## src/rtl/multicycle_control_pkg.sv

```systemverilog
// Shared definitions for the multi-cycle controller: opcode values, FSM state
// encodings, PC source selects and the opcode-class bundle.
package multicycle_control_pkg;

  localparam int OP_R    = 0;
  localparam int OP_J    = 1;
  localparam int OP_BNE  = 2;
  localparam int OP_ADDI = 5;
  localparam int OP_SW   = 7;
  localparam int OP_LW   = 8;

  typedef enum logic [2:0] {
    ST_FETCH  = 3'd0,
    ST_DECODE = 3'd1,
    ST_EXEC   = 3'd2,
    ST_MEM    = 3'd3,
    ST_WB     = 3'd4,
    ST_TRAP   = 3'd7
  } state_e;

  localparam logic [1:0] PCSEL_INC = 2'd0;
  localparam logic [1:0] PCSEL_BR  = 2'd1;
  localparam logic [1:0] PCSEL_JMP = 2'd2;

  typedef struct packed {
    logic is_r;
    logic is_j;
    logic is_bne;
    logic is_addi;
    logic is_sw;
    logic is_lw;
    logic illegal;
  } op_class_t;

endpackage

```

## src/rtl/multicycle_control_opcode_class_decode.sv

```systemverilog
// Combinational opcode classifier; branch opcodes fold into illegal when
// branch support is disabled.
module opcode_class_decode
  import multicycle_control_pkg::*;
#(
  parameter int OPW       = 5,
  parameter bit EN_BRANCH = 1'b1
) (
  input  logic [OPW-1:0] i_opcode,
  output op_class_t      o_class
);

  always_comb begin
    o_class         = '0;
    o_class.is_r    = (i_opcode == OPW'(OP_R));
    o_class.is_j    = EN_BRANCH && (i_opcode == OPW'(OP_J));
    o_class.is_bne  = EN_BRANCH && (i_opcode == OPW'(OP_BNE));
    o_class.is_addi = (i_opcode == OPW'(OP_ADDI));
    o_class.is_sw   = (i_opcode == OPW'(OP_SW));
    o_class.is_lw   = (i_opcode == OPW'(OP_LW));
    o_class.illegal = ~(o_class.is_r | o_class.is_j | o_class.is_bne |
                        o_class.is_addi | o_class.is_sw | o_class.is_lw);
  end

endmodule

```

## src/rtl/multicycle_control.sv

```systemverilog
// Multi-cycle instruction sequencer: FETCH/DECODE/EXEC/MEM/WB with per-state
// control strobes, memory-timeout and illegal-opcode trap, and a retire counter.
module multicycle_control
  import multicycle_control_pkg::*;
#(
  parameter int OPW         = 5,
  parameter int MEM_TIMEOUT = 15,
  parameter int CNTW        = 32,
  parameter bit EN_BRANCH   = 1'b1
) (
  input  logic            clock,
  input  logic            reset_n,
  input  logic [OPW-1:0]  opcode,
  input  logic            imem_valid,
  input  logic            dmem_ready,
  input  logic            alu_ne,
  output logic            imem_req,
  output logic            ir_we,
  output logic            pc_we,
  output logic [1:0]      pc_sel,
  output logic            dmem_req,
  output logic            DMwe,
  output logic            ALUinB,
  output logic            Rwe,
  output logic            Rdst,
  output logic            Rwd,
  output logic [2:0]      state,
  output logic            trap,
  output logic [CNTW-1:0] retired
);

  localparam int WCW = (MEM_TIMEOUT > 1) ? $clog2(MEM_TIMEOUT) : 1;

  state_e          r_state;
  state_e          w_next;
  logic [OPW-1:0]  r_opcode;
  logic [WCW-1:0]  r_wait;
  logic            r_trap;
  logic [CNTW-1:0] r_retired;

  op_class_t  w_cls;
  logic       w_imem_req, w_ir_we, w_pc_we, w_dmem_req, w_dmwe;
  logic       w_aluinb, w_rwe, w_rdst, w_rwd;
  logic [1:0] w_pc_sel;
  logic       w_load_op, w_clr_wait, w_inc_wait, w_set_trap, w_retire;

  opcode_class_decode #(
    .OPW       (OPW),
    .EN_BRANCH (EN_BRANCH)
  ) u_decode (
    .i_opcode (r_opcode),
    .o_class  (w_cls)
  );

  always_ff @(posedge clock or negedge reset_n) begin
    if (!reset_n) begin
      r_state   <= ST_FETCH;
      r_opcode  <= '0;
      r_wait    <= '0;
      r_trap    <= 1'b0;
      r_retired <= '0;
    end else begin
      r_state <= w_next;
      if (w_load_op) r_opcode <= opcode;
      if (w_clr_wait)      r_wait <= '0;
      else if (w_inc_wait) r_wait <= r_wait + WCW'(1);
      if (w_set_trap) r_trap <= 1'b1;
      if (w_retire)   r_retired <= r_retired + CNTW'(1);
    end
  end

  always_comb begin
    w_next     = r_state;
    w_imem_req = 1'b0;
    w_ir_we    = 1'b0;
    w_pc_we    = 1'b0;
    w_pc_sel   = PCSEL_INC;
    w_dmem_req = 1'b0;
    w_dmwe     = 1'b0;
    w_aluinb   = 1'b0;
    w_rwe      = 1'b0;
    w_rdst     = 1'b0;
    w_rwd      = 1'b0;
    w_load_op  = 1'b0;
    w_clr_wait = 1'b0;
    w_inc_wait = 1'b0;
    w_set_trap = 1'b0;
    w_retire   = 1'b0;
    case (r_state)
      ST_FETCH: begin
        w_imem_req = 1'b1;
        if (imem_valid) begin
          w_ir_we   = 1'b1;
          w_pc_we   = 1'b1;
          w_load_op = 1'b1;
          w_next    = ST_DECODE;
        end
      end
      ST_DECODE: begin
        if (w_cls.illegal) begin
          w_set_trap = 1'b1;
          w_next     = ST_TRAP;
        end else if (w_cls.is_j) begin
          w_pc_we  = 1'b1;
          w_pc_sel = PCSEL_JMP;
          w_retire = 1'b1;
          w_next   = ST_FETCH;
        end else begin
          w_next = ST_EXEC;
        end
      end
      ST_EXEC: begin
        w_aluinb = w_cls.is_addi | w_cls.is_lw | w_cls.is_sw;
        if (w_cls.is_bne) begin
          w_pc_we  = alu_ne;
          w_pc_sel = PCSEL_BR;
          w_retire = 1'b1;
          w_next   = ST_FETCH;
        end else if (w_cls.is_sw | w_cls.is_lw) begin
          w_clr_wait = 1'b1;
          w_next     = ST_MEM;
        end else begin
          w_next = ST_WB;
        end
      end
      ST_MEM: begin
        w_dmem_req = 1'b1;
        w_dmwe     = w_cls.is_sw;
        w_aluinb   = 1'b1;
        // A ready arriving on the final allowed cycle still completes the access.
        if (dmem_ready) begin
          if (w_cls.is_sw) begin
            w_retire = 1'b1;
            w_next   = ST_FETCH;
          end else begin
            w_next = ST_WB;
          end
        end else if (r_wait == WCW'(MEM_TIMEOUT - 1)) begin
          w_set_trap = 1'b1;
          w_next     = ST_TRAP;
        end else begin
          w_inc_wait = 1'b1;
        end
      end
      ST_WB: begin
        w_rwe    = 1'b1;
        w_rdst   = w_cls.is_r;
        w_rwd    = w_cls.is_lw;
        w_aluinb = w_cls.is_addi | w_cls.is_lw;
        w_retire = 1'b1;
        w_next   = ST_FETCH;
      end
      ST_TRAP: w_next = ST_TRAP;
      default: begin
        w_set_trap = 1'b1;
        w_next     = ST_TRAP;
      end
    endcase
  end

  // Strobes are forced low combinationally while reset is held.
  assign imem_req = reset_n & w_imem_req;
  assign ir_we    = reset_n & w_ir_we;
  assign pc_we    = reset_n & w_pc_we;
  assign pc_sel   = reset_n ? w_pc_sel : 2'd0;
  assign dmem_req = reset_n & w_dmem_req;
  assign DMwe     = reset_n & w_dmwe;
  assign ALUinB   = reset_n & w_aluinb;
  assign Rwe      = reset_n & w_rwe;
  assign Rdst     = reset_n & w_rdst;
  assign Rwd      = reset_n & w_rwd;
  assign state    = r_state;
  assign trap     = r_trap;
  assign retired  = r_retired;

endmodule

```

## config.mk

```make
export PLATFORM = asap7
export DESIGN_NAME = multicycle_control
export DESIGN_NICKNAME = d
export VERILOG_FILES = /design/src/rtl/multicycle_control_pkg.sv /design/src/rtl/multicycle_control_opcode_class_decode.sv /design/src/rtl/multicycle_control.sv
export SDC_FILE = /design/constraint.sdc
export NUM_CORES = 1
export LEC_CHECK = 0
export ABC_AREA = 1
export BUFFER_PORTS_ARGS = -buffer_cell BUFx2_ASAP7_75t_R
export CAP_MARGIN = 20
export CORE_MARGIN = 0.75
export CORE_UTILIZATION = 40
export CORNER = TC
export DETAILED_ROUTE_END_ITERATION = 7
export GPL_ROUTABILITY_DRIVEN = 0
export PLACE_DENSITY_LB_ADDON = 0.3
export SLEW_MARGIN = 15
export SYNTH_ARGS = -nofsm -noshare
export SYNTH_HDL_FRONTEND = slang
export SYNTH_SLANG_ARGS = --single-unit
```

## constraint.sdc

```tcl
# times in ps, capacitances in fF
create_clock -name clock -period 320 [get_ports clock]
set_clock_uncertainty 20 [all_clocks]
set_input_delay 16 -clock clock [delete_from_list [all_inputs] [get_ports clock]]
set_output_delay 16 -clock clock [all_outputs]
set_load 5 [all_outputs]
```

---- Word-level counts from Yosys, hierarchy flattened ----
Index checks and enable logic that the tools add are counted.
operators by class
  $add $sub $neg .......................... 2
  equal/unequal tests ..................... 13
  multiplexer cells ....................... 43
  bitwise operators ....................... 17
  reductions and logical operators ........ 5
operators with widths
  operator                                                         number
  32-bit by 1-bit adder with 32-bit output, second input constant  1
  1-bit 2-to-1 mux                                                 24
  3-bit 2-to-1 mux                                                 7
  3-bit case mux with 5 select lines                               1
  5-bit by 3-bit == test with 1-bit output, second input constant  2
  1-bit AND                                                        9
  1-bit case mux with 3 select lines                               3
  2-bit 2-to-1 mux                                                 4
  4-bit 2-to-1 mux                                                 2
  1-bit OR                                                         8
  3-bit by 2-bit == test with 1-bit output, second input constant  2
  3-bit == test, second input constant                             2
  5-bit by 1-bit == test with 1-bit output, second input constant  1
  5-bit by 2-bit == test with 1-bit output, second input constant  1
  5-bit by 4-bit == test with 1-bit output, second input constant  1
  5-bit logical NOT                                                1
  4-bit by 1-bit adder with 4-bit output, second input constant    1
  4-bit == test, second input constant                             1
  1-bit case mux with 4 select lines                               1
  2-bit case mux with 2 select lines                               1
  4-bit OR reduction                                               1
  3-bit by 1-bit == test with 1-bit output, second input constant  1
  3-bit logical NOT                                                1
  3-bit != test, second input constant                             1
  3 further kinds                                                  3
word-level totals
  bits in registers ....................... 45
  logic and storage cells ................. 85

---- Depth between registers and ports, before layout ----
Gate-level depths: netlist of run 1.
  word-level depth ........................ 9
  mapped depth ............................ 10
  gate-level depth less buffers ........... 9

---- By module ----
From an unflattened synthesis of run 1, not the netlist that was laid out.
second synthesis, totals
  cells, all modules ...................... 431
  area total of the unflattened synthesis .. 54.340 sq um
by module, submodules not included
  module               times used  cells each  area each (sq um)
  multicycle_control   1           410         52.255
  opcode_class_decode  1           21          2.085

---- Least setup slack after synthesis of run 1 ----
OpenSTA, ideal clock, no wires.
  path kind ............................... reg-to-reg
  start point ............................. reg r_state[1] (netlist: state[1])
  end point ............................... reg r_retired[15] (netlist: retired[15])
  setup time .............................. 26.7 ps
  arrival time ............................ 254.9 ps
  path slack .............................. 18.3 ps
  cell stages (with the launch flop) ...... 8
  clock period less this slack ............ 301.7 ps
  cell sequence ........................... DFFASRHQNx1 INVx3 AND3x2 AOI21x1 INVx1 NOR2x2 BUFx3 OAI21x1
between the ends
  longest elaborated chain between the ends .. 2
RTL lines
  what                                         line                      RTL
  start, declared                              multicycle_control.sv:34  state_e r_state;
  start signal, assigned                       multicycle_control.sv:63  r_state <= w_next;
  3-bit == test, or another cell as far along  multicycle_control.sv:89  case (r_state)
  1-bit case mux with 4 select lines (*)       multicycle_control.sv:89
  end signal, assigned                         multicycle_control.sv:68  if (w_retire) r_retired <= r_retired + CNTW'(1);
  end, declared                                multicycle_control.sv:39  logic [CNTW-1:0] r_retired;
Every way passes the cells marked *; elsewhere a longest branch is shown, timed or not.
A chain may end at the register's enable or synchronous reset.

---- Worst setup path after layout of run 1 ----
  start point ............................. reg r_opcode[1]
  end point ............................... out ALUinB
between the ends
  longest elaborated chain between the ends .. 5
RTL lines
  what                                                                                                         line                                                                                        RTL
  start, declared                                                                                              multicycle_control.sv:36                                                                    logic [OPW-1:0] r_opcode;
  start signal, assigned                                                                                       multicycle_control.sv:64                                                                    if (w_load_op) r_opcode <= opcode;
  5-bit by 3-bit == test with 1-bit output / 5-bit by 4-bit == test with 1-bit output (equally long branches)  multicycle_control_opcode_class_decode.sv:18, multicycle_control_opcode_class_decode.sv:20
  1-bit OR                                                                                                     multicycle_control.sv:113, multicycle_control.sv:149
  1-bit OR                                                                                                     multicycle_control.sv:113                                                                   w_aluinb = w_cls.is_addi | w_cls.is_lw | w_cls.is_sw;
  1-bit case mux with 3 select lines (*)                                                                       multicycle_control.sv:89
  1-bit AND (*)                                                                                                multicycle_control.sv:168                                                                   assign ALUinB = reset_n & w_aluinb;
  end, declared                                                                                                multicycle_control.sv:23                                                                    output logic ALUinB,
Marked as above.

==> results of run 1 <==
[synthesized netlist by cell type, drive strengths merged]
| cell | count |
|---|---|
| AOI21 | 15 |
| AO21 | 11 |
| OAI21 | 27 |
| BUF | 8 |
| AND3 | 20 |
| OR4 | 2 |
| NOR3 | 7 |
| NAND2 | 54 |
| AOI211 | 1 |
| AND4 | 1 |
| NOR2 | 55 |
| NAND3 | 26 |
| TIEHI | 1 |
| XOR2 | 19 |
| OR3 | 3 |
| AND2 | 19 |
| AOI22 | 1 |
| OR2 | 2 |
| INV | 69 |
| OA21 | 4 |
| DFFASRHQN | 45 |
[registers in the layout (all words and copies together) (netlist names)]
signal,flops
state,3
r_opcode,5
retired,32
trap,1
r_wait,4
[what timing repair did]
item                                    4_1_cts  5_1_grt
endpoints found under the hold margin        17        0
resized for setup                             5       14
endpoints found under the setup margin        6       26
hold buffers                                 28        0
setup buffers                                13        4
pin swaps                                     1        4
[critical path: stages, from the launching register on]
cell and delay (ps):
DFFASRHQNx1 76, AND2x2 31, AND4x2 44, AOI21x1 17, AOI21x1 13, AO21x1 17, BUFx3 23
[routing by layer]
| layer | up-vias | GRT usage | share of wire |
|---|---|---|---|
| M7 | - | 0 | 0 |
| M6 | 0 | 0 | 0 |
| M4 | 31 | 0.0264 | 0.069 |
| M2 | 2106 | 0.175 | 0.39 |
| M5 | 0 | 0.0179 | 0.021 |
| M3 | 153 | 0.170 | 0.52 |
| M1 | 1482 | - | - |
[report_power, final]
group	internal, mW	switching [mW]
clock	0.0432	0.0558
sequential	0.111	0
combinational	0.00456	0.0102
[area by class of cell]
class	instances	area (µm²)	area share
tap	82	2.39	0.0369
tie	45	1.97	0.0303
multi-input combinational	267	30.0	0.463
inverter	69	3.15	0.0485
timing repair buffer	115	9.45	0.146
clock buffer	7	0.758	0.0117
sequential	45	17.1	0.263
clock inverter	1	0.0729	0.00112
[cells by family (layout without fill, tap and decap cells)]
kind of cell              Yosys count  in the layout  share of synthesized area
and+or+nand+nor                   189            189                      0.393
buffers and inverters              77            192                     0.0801
AOI/OAI and AO/OA                  59             59                      0.130
DFF                                45             45                      0.336
xor gates and xnor gates           19             19                     0.0600
other                               1             45                   0.000861
[final timing paths]
check	from	end	slack [ps]	cells past startpoint
setup / recovery	r_opcode[1]	ALUinB	3	6
hold / removal	opcode[2]	r_opcode[2]	8	5
setup reg to reg	r_opcode[2]	retired[24]	9	10
hold reg to reg	retired[6]	retired[6]	42	1
max in group asynchronous	reset_n	state[1]	203	5
min in group asynchronous	reset_n	trap	17	5
[per-stage QoR]
stage                      util  TNS [ps]  hold WS [ps]
final                     0.522         0          8.24
after global routing      0.522     -12.3          6.99
after CTS                 0.514         0          6.42
after detailed placement  0.481         0          1.83
after global placement    0.481         0          2.34
after floorplan               -         0         -25.2
==> flow_metrics.py, run 1 <==
metrics = {
    "synth": {
        "netlist_top_cells_area": "DFFASRHQNx1, NAND2x1, NOR2x1, NAND3x1, OAI21x1",
        "syn_area_per_cell_um2": 0.130,
        "netlist_instances": 390,
        "syn_area_um2": 50.8,
        "synth_top_area_cell": "DFFASRHQNx1",
        "yosysUniqueCellTypes": 30,
        "yosysSeqAreaShare": 0.336,
        "ys_ff_latch": 45,
        "yosysWarnings": 1,
        "synth.top_cell.area_share": 0.336,
    },
    "sta": {
        "tightest_slew_ps": 135,
        "slew_viol_final": 0,
        "finalCritPeriodShare": 0.990,
        "rsz0062_at_grt": "true",
        "finalCriticalPeriod_ps": 317,
        "slew_headroom": 0.577,
        "setup_slack_ps": 3.16,
        "setup_viol": 0,
        "finalHoldViolCount": 0,
        "fmax_ghz": 3.16,
    },
    "die": {
        "die-area_um2": 163,
        "die_w_um": 12.8,
        "num_rows": 41,
        "coreArea_um2": 124,
        "start_util": 0.408,
        "die_height_um": 12.8,
        "io_pins": 57,
    },
    "routing": {
        "wl_m2_um": 396,
        "drtPass1Iterations": 3,
        "drc": 0,
        "drt_iter0_markers": 40,
        "routedWlPerCell_um": 1.63,
        "route.final.wire_length_um": 1030,
        "wl_m3_um": 538,
        "vias": 3772,
        "routed-wl-m4_um": 71,
        "antenna_left": 0,
        "vias_per_cell": 5.98,
    },
    "global_routing": {
        "grt_max_degree": 40,
        "grt_pass1_vias": 3643,
        "gr-total-overflow": 0,
        "grt.total_usage": 0.0800,
        "grt_first_pass_wirelength_um": 1700,
    },
    "placed_design": {
        "numPortBuffers": 56,
        "place_inst": 579,
        "post-place-ws_ps": 6.95,
        "dpl_cell_area_um2": 59.9,
        "hpwl_um": 765,
    },
    "setup_path": {
        "critPathKind": "register to primary output",
        "startpoint_type": "register",
        "critPathMaxFanout": 4,
        "critPathRequiredTime_ps": 284,
        "critPathArrivalTime_ps": 281,
        "worstSetupEndpointType": "primary output",
    },
    "cts": {
        "clock_latency_ps": 59,
        "cts-root-buf": "BUFx4",
        "cts_made_buffers": 5,
        "clock_path_buffers": 2,
        "cts_tree": "built",
        "clk_pin_slew_ps": 26,
        "clock_sinks": 45,
        "h-tree-depth": 2,
    },
    "min_path": {
        "hold_path_class": "input port to register",
    },
    "power_and_ir_drop": {
        "p_leak_nw": 61.4,
        "vdd_drop_max_mv": 2.30,
        "power.density_mw_per_mm2": 3460,
        "finalPower_mw": 0.225,
    },
    "layout": {
        "final_cell_mix": "BUFx2, INVx1, NAND2x1",
        "diodes": 0,
        "final_common_cell": "BUFx2",
        "fin_area_um2": 64.9,
        "num-nets-final": 558,
        "drive_gt1_frac": 0.350,
        "layout.cells.non_filler": 631,
        "area_growth_pct": 27.8,
        "nFillCells": 668,
    },
    "job": {
        "cap_violations": 0,
    },
    "status": {
        "status": "finished clean",
    },
}
Note: power is estimated with default switching activity, not from simulation.
==> run 2: changes to the inputs <==
--- a/config.mk
+++ b/config.mk
@@ -12,4 +12,5 @@
 export CORE_UTILIZATION = 40
 export CORNER = TC
+export CTS_CLUSTER_SIZE = 25
 export DETAILED_ROUTE_END_ITERATION = 7
 export GPL_ROUTABILITY_DRIVEN = 0
==> constraint.sdc (replaced) <==
# times in ps, capacitances in fF
create_clock -name clock -period 255 [get_ports clock]
set_clock_uncertainty 20 [all_clocks]
set_input_delay 12.75 -clock clock [delete_from_list [all_inputs] [get_ports clock]]
set_output_delay 12.75 -clock clock [all_outputs]
set_load 2 [all_outputs]
==> run 2 against run 1 <==
The flow now finishes with violations (negative setup slack). Sequential share of layout area is 4.3 points lower. Routed wire length grew 16%. Via count is 11% higher. Critical path depth up 2. Register-to-register slack worse by 63 ps. Global-route usage grew 1.2 points. Combinational power is 38% higher. Critical path type unchanged. Largest cell class unchanged. Largest power group unchanged.
==> flow_metrics.py, run 2 (synthesis results as in run 1) <==
metrics = {
    "setup_path": {
        "crit_slowest_cell": "DFFASRHQNx1",
        "cp_cell_sequence": "BUFx3, AND2x4, AND4x1, BUFx6f, AOI21x1, AOI21x1, AO21x1, BUFx3",
        "worstReg2RegEnd": "retired[2]",
        "critPathRequiredTime_ps": 222,
        "critPathArrivalTime_ps": 291,
        "critPathCapture": "ALUinB",
        "worstSetupEndpointType": "primary output",
        "startpoint": "r_opcode[0]",
        "startpoint_type": "register",
        "reg2reg_setup_slack_ps": -53,
        "critPathKind": "register to primary output",
        "critPathMaxFanout": 3,
        "r2r-start": "state[0]",
        "critPathMaxStageDelay_ps": 66,
        "rr_worst_depth": 10,
    },
    "placed_design": {
        "numPortBuffers": 56,
        "hpwl_um": 830,
    },
    "layout": {
        "final_common_cell": "BUFx3",
        "num-nets-final": 644,
        "drive_gt1_frac": 0.494,
        "diodes": 0,
        "area_growth_pct": 52.9,
        "final_util": 0.625,
        "nFillCells": 598,
        "final_cell_mix": "BUFx3, BUFx2, INVx1",
        "largest_reg_flops": 32,
    },
    "min_path": {
        "min_from": "opcode[2]",
        "whs_path_depth": 5,
        "hold_path_class": "input port to register",
    },
    "routing": {
        "routedWlPerCell_um": 1.67,
        "top_layer": "M5",
        "antenna_left": 0,
        "drt_iter0_markers": 58,
        "drtPass1Iterations": 3,
        "routed-wl-m4_um": 96,
        "drc": 0,
        "vias_per_cell": 5.87,
        "wl_m3_um": 650,
        "route.final.wire_length_um": 1200,
        "wl_m2_um": 425,
        "vias": 4202,
    },
    "power_and_ir_drop": {
        "vdd_drop_max_mv": 5.02,
        "p_leak_nw": 92.4,
        "power.density_mw_per_mm2": 3620,
    },
    "sta": {
        "setup_viol": 54,
        "finalCritPeriodShare": 1.27,
        "slew_headroom": 0.774,
        "tns_ps": -2327,
        "rsz0062_at_grt": "true",
        "finalHoldViolCount": 0,
        "fmax_ghz": 3.09,
        "setup_slack_ps": -68.3,
        "tightest_slew_ps": 72.3,
        "slew_viol_final": 0,
        "finalCriticalPeriod_ps": 323,
    },
    "cts": {
        "h-tree-depth": 2,
        "clock_latency_ps": 59,
        "cts_made_buffers": 5,
        "cts-root-buf": "BUFx4",
        "clk_pin_slew_ps": 24,
        "clock_path_buffers": 2,
        "clock_sinks": 45,
        "cts_tree": "built",
    },
    "die": {
        "start_util": 0.408,
        "die-area_um2": 163,
        "die_height_um": 12.8,
        "io_pins": 57,
        "num_rows": 41,
        "coreArea_um2": 124,
        "die_w_um": 12.8,
    },
    "global_routing": {
        "grt_max_degree": 40,
        "grt.total_usage": 0.0920,
        "gr-total-overflow": 0,
        "grt_pass1_vias": 4080,
        "grt_first_pass_wirelength_um": 1940,
    },
    "job": {
        "cap_violations": 0,
    },
    "status": {
        "status": "finished, violations left",
        "violations": "negative setup slack",
    },
}
==> run 2: worst min-delay path by stage <==
| stage | to | slack [ps] |
|---|---|---|
| 2_1_floorplan | r_opcode[0] | -28 |
| 3_3_place_gp | r_opcode[1] | -0.08 |
| 3_5_place_dp | r_opcode[4] | -0.3 |
| 4_1_cts | r_opcode[2] | 4 |
| 5_1_grt | r_opcode[2] | 4 |
| 6_report | r_opcode[2] | 6 |
==> run 2: worst max-delay path, delay by kind of cell (launching register included) <==
kind,cells,cell delay [ps]
flops,1,66
buf+inv,3,65
simple gates,2,56
compound gates,3,44
==> run 2: layout make-up <==
cell class | instances | area, µm² | share of cell area
inverter | 69 | 3.28 | 0.0422
sequential | 45 | 17.1 | 0.220
timing repair buffer | 201 | 19.9 | 0.256
tap | 82 | 2.39 | 0.0308
clock buffer | 6 | 0.685 | 0.00882
tie | 45 | 1.97 | 0.0253
clock inverter | 1 | 0.0875 | 0.00113
multi-input combinational | 267 | 32.3 | 0.416
==> run 2: routing by layer <==
layer,GRT usage,vias to the layer above
M1,-,1651
M2,0.199,2319
M3,0.202,200
M4,0.0261,32
M5,0.0189,0
M6,0,0
M7,0,-
==> run 2: where the power goes <==
| group | total (mW) | switching, mW | internal (mW) |
|---|---|---|---|
| Combinational | 0.0204 | 0.0134 | 0.00698 |
| Clock | 0.122 | 0.0710 | 0.0507 |
| Sequential | 0.139 | 0 | 0.139 |
| Total | 0.281 | 0.0844 | 0.197 |
==> run 2: metrics by stage <==
step / power [mW] / setup WS [ps] / cell area (µm²) / instances / hold slack, ps
6_report: 0.281 / -68.3 / 77.7 / 716 / 6.10
5_1_grt: 0.292 / -79.5 / 77.7 / 716 / 4.19
4_1_cts: 0.282 / -63.1 / 74.9 / 701 / 4.11
3_5_place_dp: 0.157 / -37.2 / 66.7 / 647 / -0.330
3_3_place_gp: 0.157 / -33.6 / 66.7 / 647 / -0.0800
2_1_floorplan: 0.149 / -38.6 / 53.1 / 434 / -28.4
==> run 2: what timing repair did <==
action / 4_1_cts / 5_1_grt
cloned: 6 / 0
setup endpoints to repair: 55 / 57
pin swaps: 21 / 20
hold buffers: 23 / 4
gates resized for setup: 83 / 27
setup buffers: 19 / 19
endpoints found under the hold margin: 53 / 3
==> run 3: changes to the inputs <==
Settings changed: ABC_AREA 1 to 0.
==> run 3 against run 2 <==
The flow still finishes with violations (negative setup slack). Non-clock buffer count fell by 34. Critical path type is now register to register. Critical endpoint is now retired[4]. Critical path depth stayed put. Fmax down 7.2%. Clock power decreased by 6%. Sequential share of layout area is 8.2 points higher. Power up 100%.
==> flow_metrics.py, run 3 <==
metrics = {
    "cts": {
        "clock_latency_ps": 57,
        "cts-root-buf": "BUFx2",
        "clk_pin_slew_ps": 43,
        "cts_tree": "built",
        "clock_path_buffers": 2,
        "h-tree-depth": 2,
        "clock_sinks": 45,
        "cts_made_buffers": 5,
    },
    "sta": {
        "setup_viol": 51,
        "tightest_slew_ps": 117,
        "rsz0062_at_grt": "true",
        "tns_ps": -3134,
        "finalCritPeriodShare": 1.37,
        "fmax_ghz": 2.87,
        "finalCriticalPeriod_ps": 348,
        "slew_headroom": 0.635,
        "slew_viol_final": 0,
        "setup_slack_ps": -93.2,
        "finalHoldViolCount": 0,
    },
    "routing": {
        "wl_m3_um": 406,
        "vias_per_cell": 5.78,
        "drt_iter0_markers": 96,
        "routedWlPerCell_um": 1.45,
        "drc": 0,
        "routed-wl-m4_um": 52,
        "wl_m2_um": 294,
        "vias": 3107,
        "drtPass1Iterations": 3,
        "route.final.wire_length_um": 780,
        "antenna_left": 0,
    },
    "placed_design": {
        "dpl_cell_area_um2": 50.1,
        "hpwl_um": 566,
        "post-place-ws_ps": -77.4,
        "place_inst": 479,
        "numPortBuffers": 56,
    },
    "synth": {
        "synth.top_cell.area_share": 0.456,
        "yosysSeqAreaShare": 0.456,
        "netlist_instances": 262,
        "async_flop_share": 1.00,
        "ys_ff_latch": 45,
        "yosysUniqueCellTypes": 28,
        "yosysWarnings": 1,
        "syn_area_um2": 37.4,
        "syn_area_per_cell_um2": 0.143,
        "synth-main-ff-cell": "DFFASRHQNx1",
        "netlist_top_cells_area": "DFFASRHQNx1, XNOR2x2, OR4x1, INVx1, AND3x1",
        "synth_top_area_cell": "DFFASRHQNx1",
        "netlist_top_cells_count": "DFFASRHQNx1, INVx1, XNOR2x2, OR4x1, AND3x1",
    },
    "setup_path": {
        "critPathArrivalTime_ps": 369,
        "worstSetupEndpointType": "register",
        "critPathRequiredTime_ps": 276,
        "startpoint_type": "register",
        "reg2reg_setup_slack_ps": -93,
        "critPathMaxFanout": 7,
        "critPathKind": "register to register",
    },
    "global_routing": {
        "grt_max_degree": 40,
        "grt_util_m2": 0.181,
        "grt_first_pass_wirelength_um": 1320,
        "grt.total_usage": 0.0800,
        "m4_usage": 0.0192,
        "grt_busiest_layer": "M2",
        "gr-total-overflow": 0,
        "grt_pass1_vias": 3036,
        "grt_use_m3": 0.166,
    },
    "status": {
        "violations": "negative setup slack",
        "status": "finished, violations left",
    },
    "power_and_ir_drop": {
        "swShare": 0.359,
        "p_leak_nw": 57.2,
        "clockPowerShare": 0.200,
        "p_int_mw": 0.368,
        "vdd_drop_max_mv": 3.41,
        "p_switching_mw": 0.207,
        "power.density_mw_per_mm2": 10200,
        "p_comb_frac": 0.430,
        "p_seq_frac": 0.370,
    },
    "die": {
        "die_height_um": 11.2,
        "start_util": 0.410,
        "die_w_um": 11.2,
        "num_rows": 35,
        "io_pins": 57,
        "die-area_um2": 125,
        "coreArea_um2": 91.3,
    },
    "layout": {
        "largest_reg_flops": 32,
        "drive_gt1_frac": 0.500,
        "layout.cells.non_filler": 538,
        "fin_area_um2": 56.5,
        "final_cell_mix": "BUFx3, BUFx2, DFFASRHQNx1, TIEHIx1, INVx1",
        "area_growth_pct": 50.9,
        "diodes": 0,
        "num-nets-final": 477,
        "final_common_cell": "BUFx3",
        "final_util": 0.618,
        "nFillCells": 494,
    },
    "min_path": {
        "hold_path_class": "input port to register",
    },
    "job": {
        "cap_violations": 0,
    },
}
run 3: cell types whose count changed in the layout (fill, tap and decap cells not counted), moves of 25 or more:
cell     change
BUFx6f      -27
NOR2x1      -33
NAND2x2     -25
XNOR2x2     +25
NAND2x1     -25
OAI21x1     -25
run 3: worst paths after layout:
kind	depth (start not counted)	from	to
max	8	r_opcode[0]	retired[4]
min	4	imem_valid	state[2]
max in group asynchronous	5	reset_n	trap
min in group asynchronous	5	reset_n	r_opcode[1]
max reg2reg	8	r_opcode[0]	retired[4]
min reg2reg	2	retired[31]	retired[31]
run 3: cells by family after synthesis:
family | count (synthesis) | synth area share
xor gates and xnor gates | 31 | 0.134
and+or+nand+nor | 103 | 0.261
AOI/OAI and AO/OA | 24 | 0.0666
DFF | 45 | 0.456
buffers and inverters | 58 | 0.0810
other | 1 | 0.00117
run 3: per-layer routing:
layer	vias up	part of all wire
M7	-	0
M6	0	0
M5	0	0.035
M4	42	0.067
M3	142	0.52
M2	1690	0.38
M1	1233	-
run 3: cell type report:
| class | instances | area (µm²) | share of cell area |
|---|---|---|---|
| flip-flops and latches | 45 | 17.1 | 0.302 |
| well taps | 70 | 2.04 | 0.0361 |
| inverters | 45 | 2.07 | 0.0367 |
| tie cells | 45 | 1.97 | 0.0349 |
| repair buffers | 167 | 14.5 | 0.256 |
| multi-input cells | 158 | 18.1 | 0.320 |
| clock inverters | 2 | 0.204 | 0.00361 |
| clock buffers | 6 | 0.569 | 0.0101 |
run 3: power groups by stage:
stage	Combinational [mW]	Clock (mW)	Sequential, mW
floorplan	0.124	0	0.221
global placement	0.199	0	0.219
detailed placement	0.200	0	0.220
CTS	0.241	0.118	0.213
global route	0.259	0.122	0.215
finish	0.247	0.115	0.213
run 3: what timing repair did:
| item | CTS | global route |
|---|---|---|
| setup buffers | 17 | 7 |
| hold endpoints to repair | 54 | 0 |
| gates resized for setup | 29 | 16 |
| pin swaps | 29 | 23 |
| hold buffers | 26 | 0 |
| endpoints found under the setup margin | 53 | 55 |
| gates cloned | 2 | 1 |
run 3: through the flow:
step / power [mW] / hold WS, ps
after global placement: 0.418 / 0.820
after CTS: 0.572 / 1.45
after floorplan: 0.345 / -28.4
after detailed placement: 0.420 / 0.800
after global routing: 0.597 / 0.351
final: 0.575 / 4.81
run 3: critical path, cell delays in order, from the launching register on:
cell and delay (ps):
DFFASRHQNx1 75, BUFx3 25, AND4x1 34, AND4x1 30
OA21x2 25, NOR2x2 20, BUFx6f 25, OR5x1 46
XNOR2x2 30
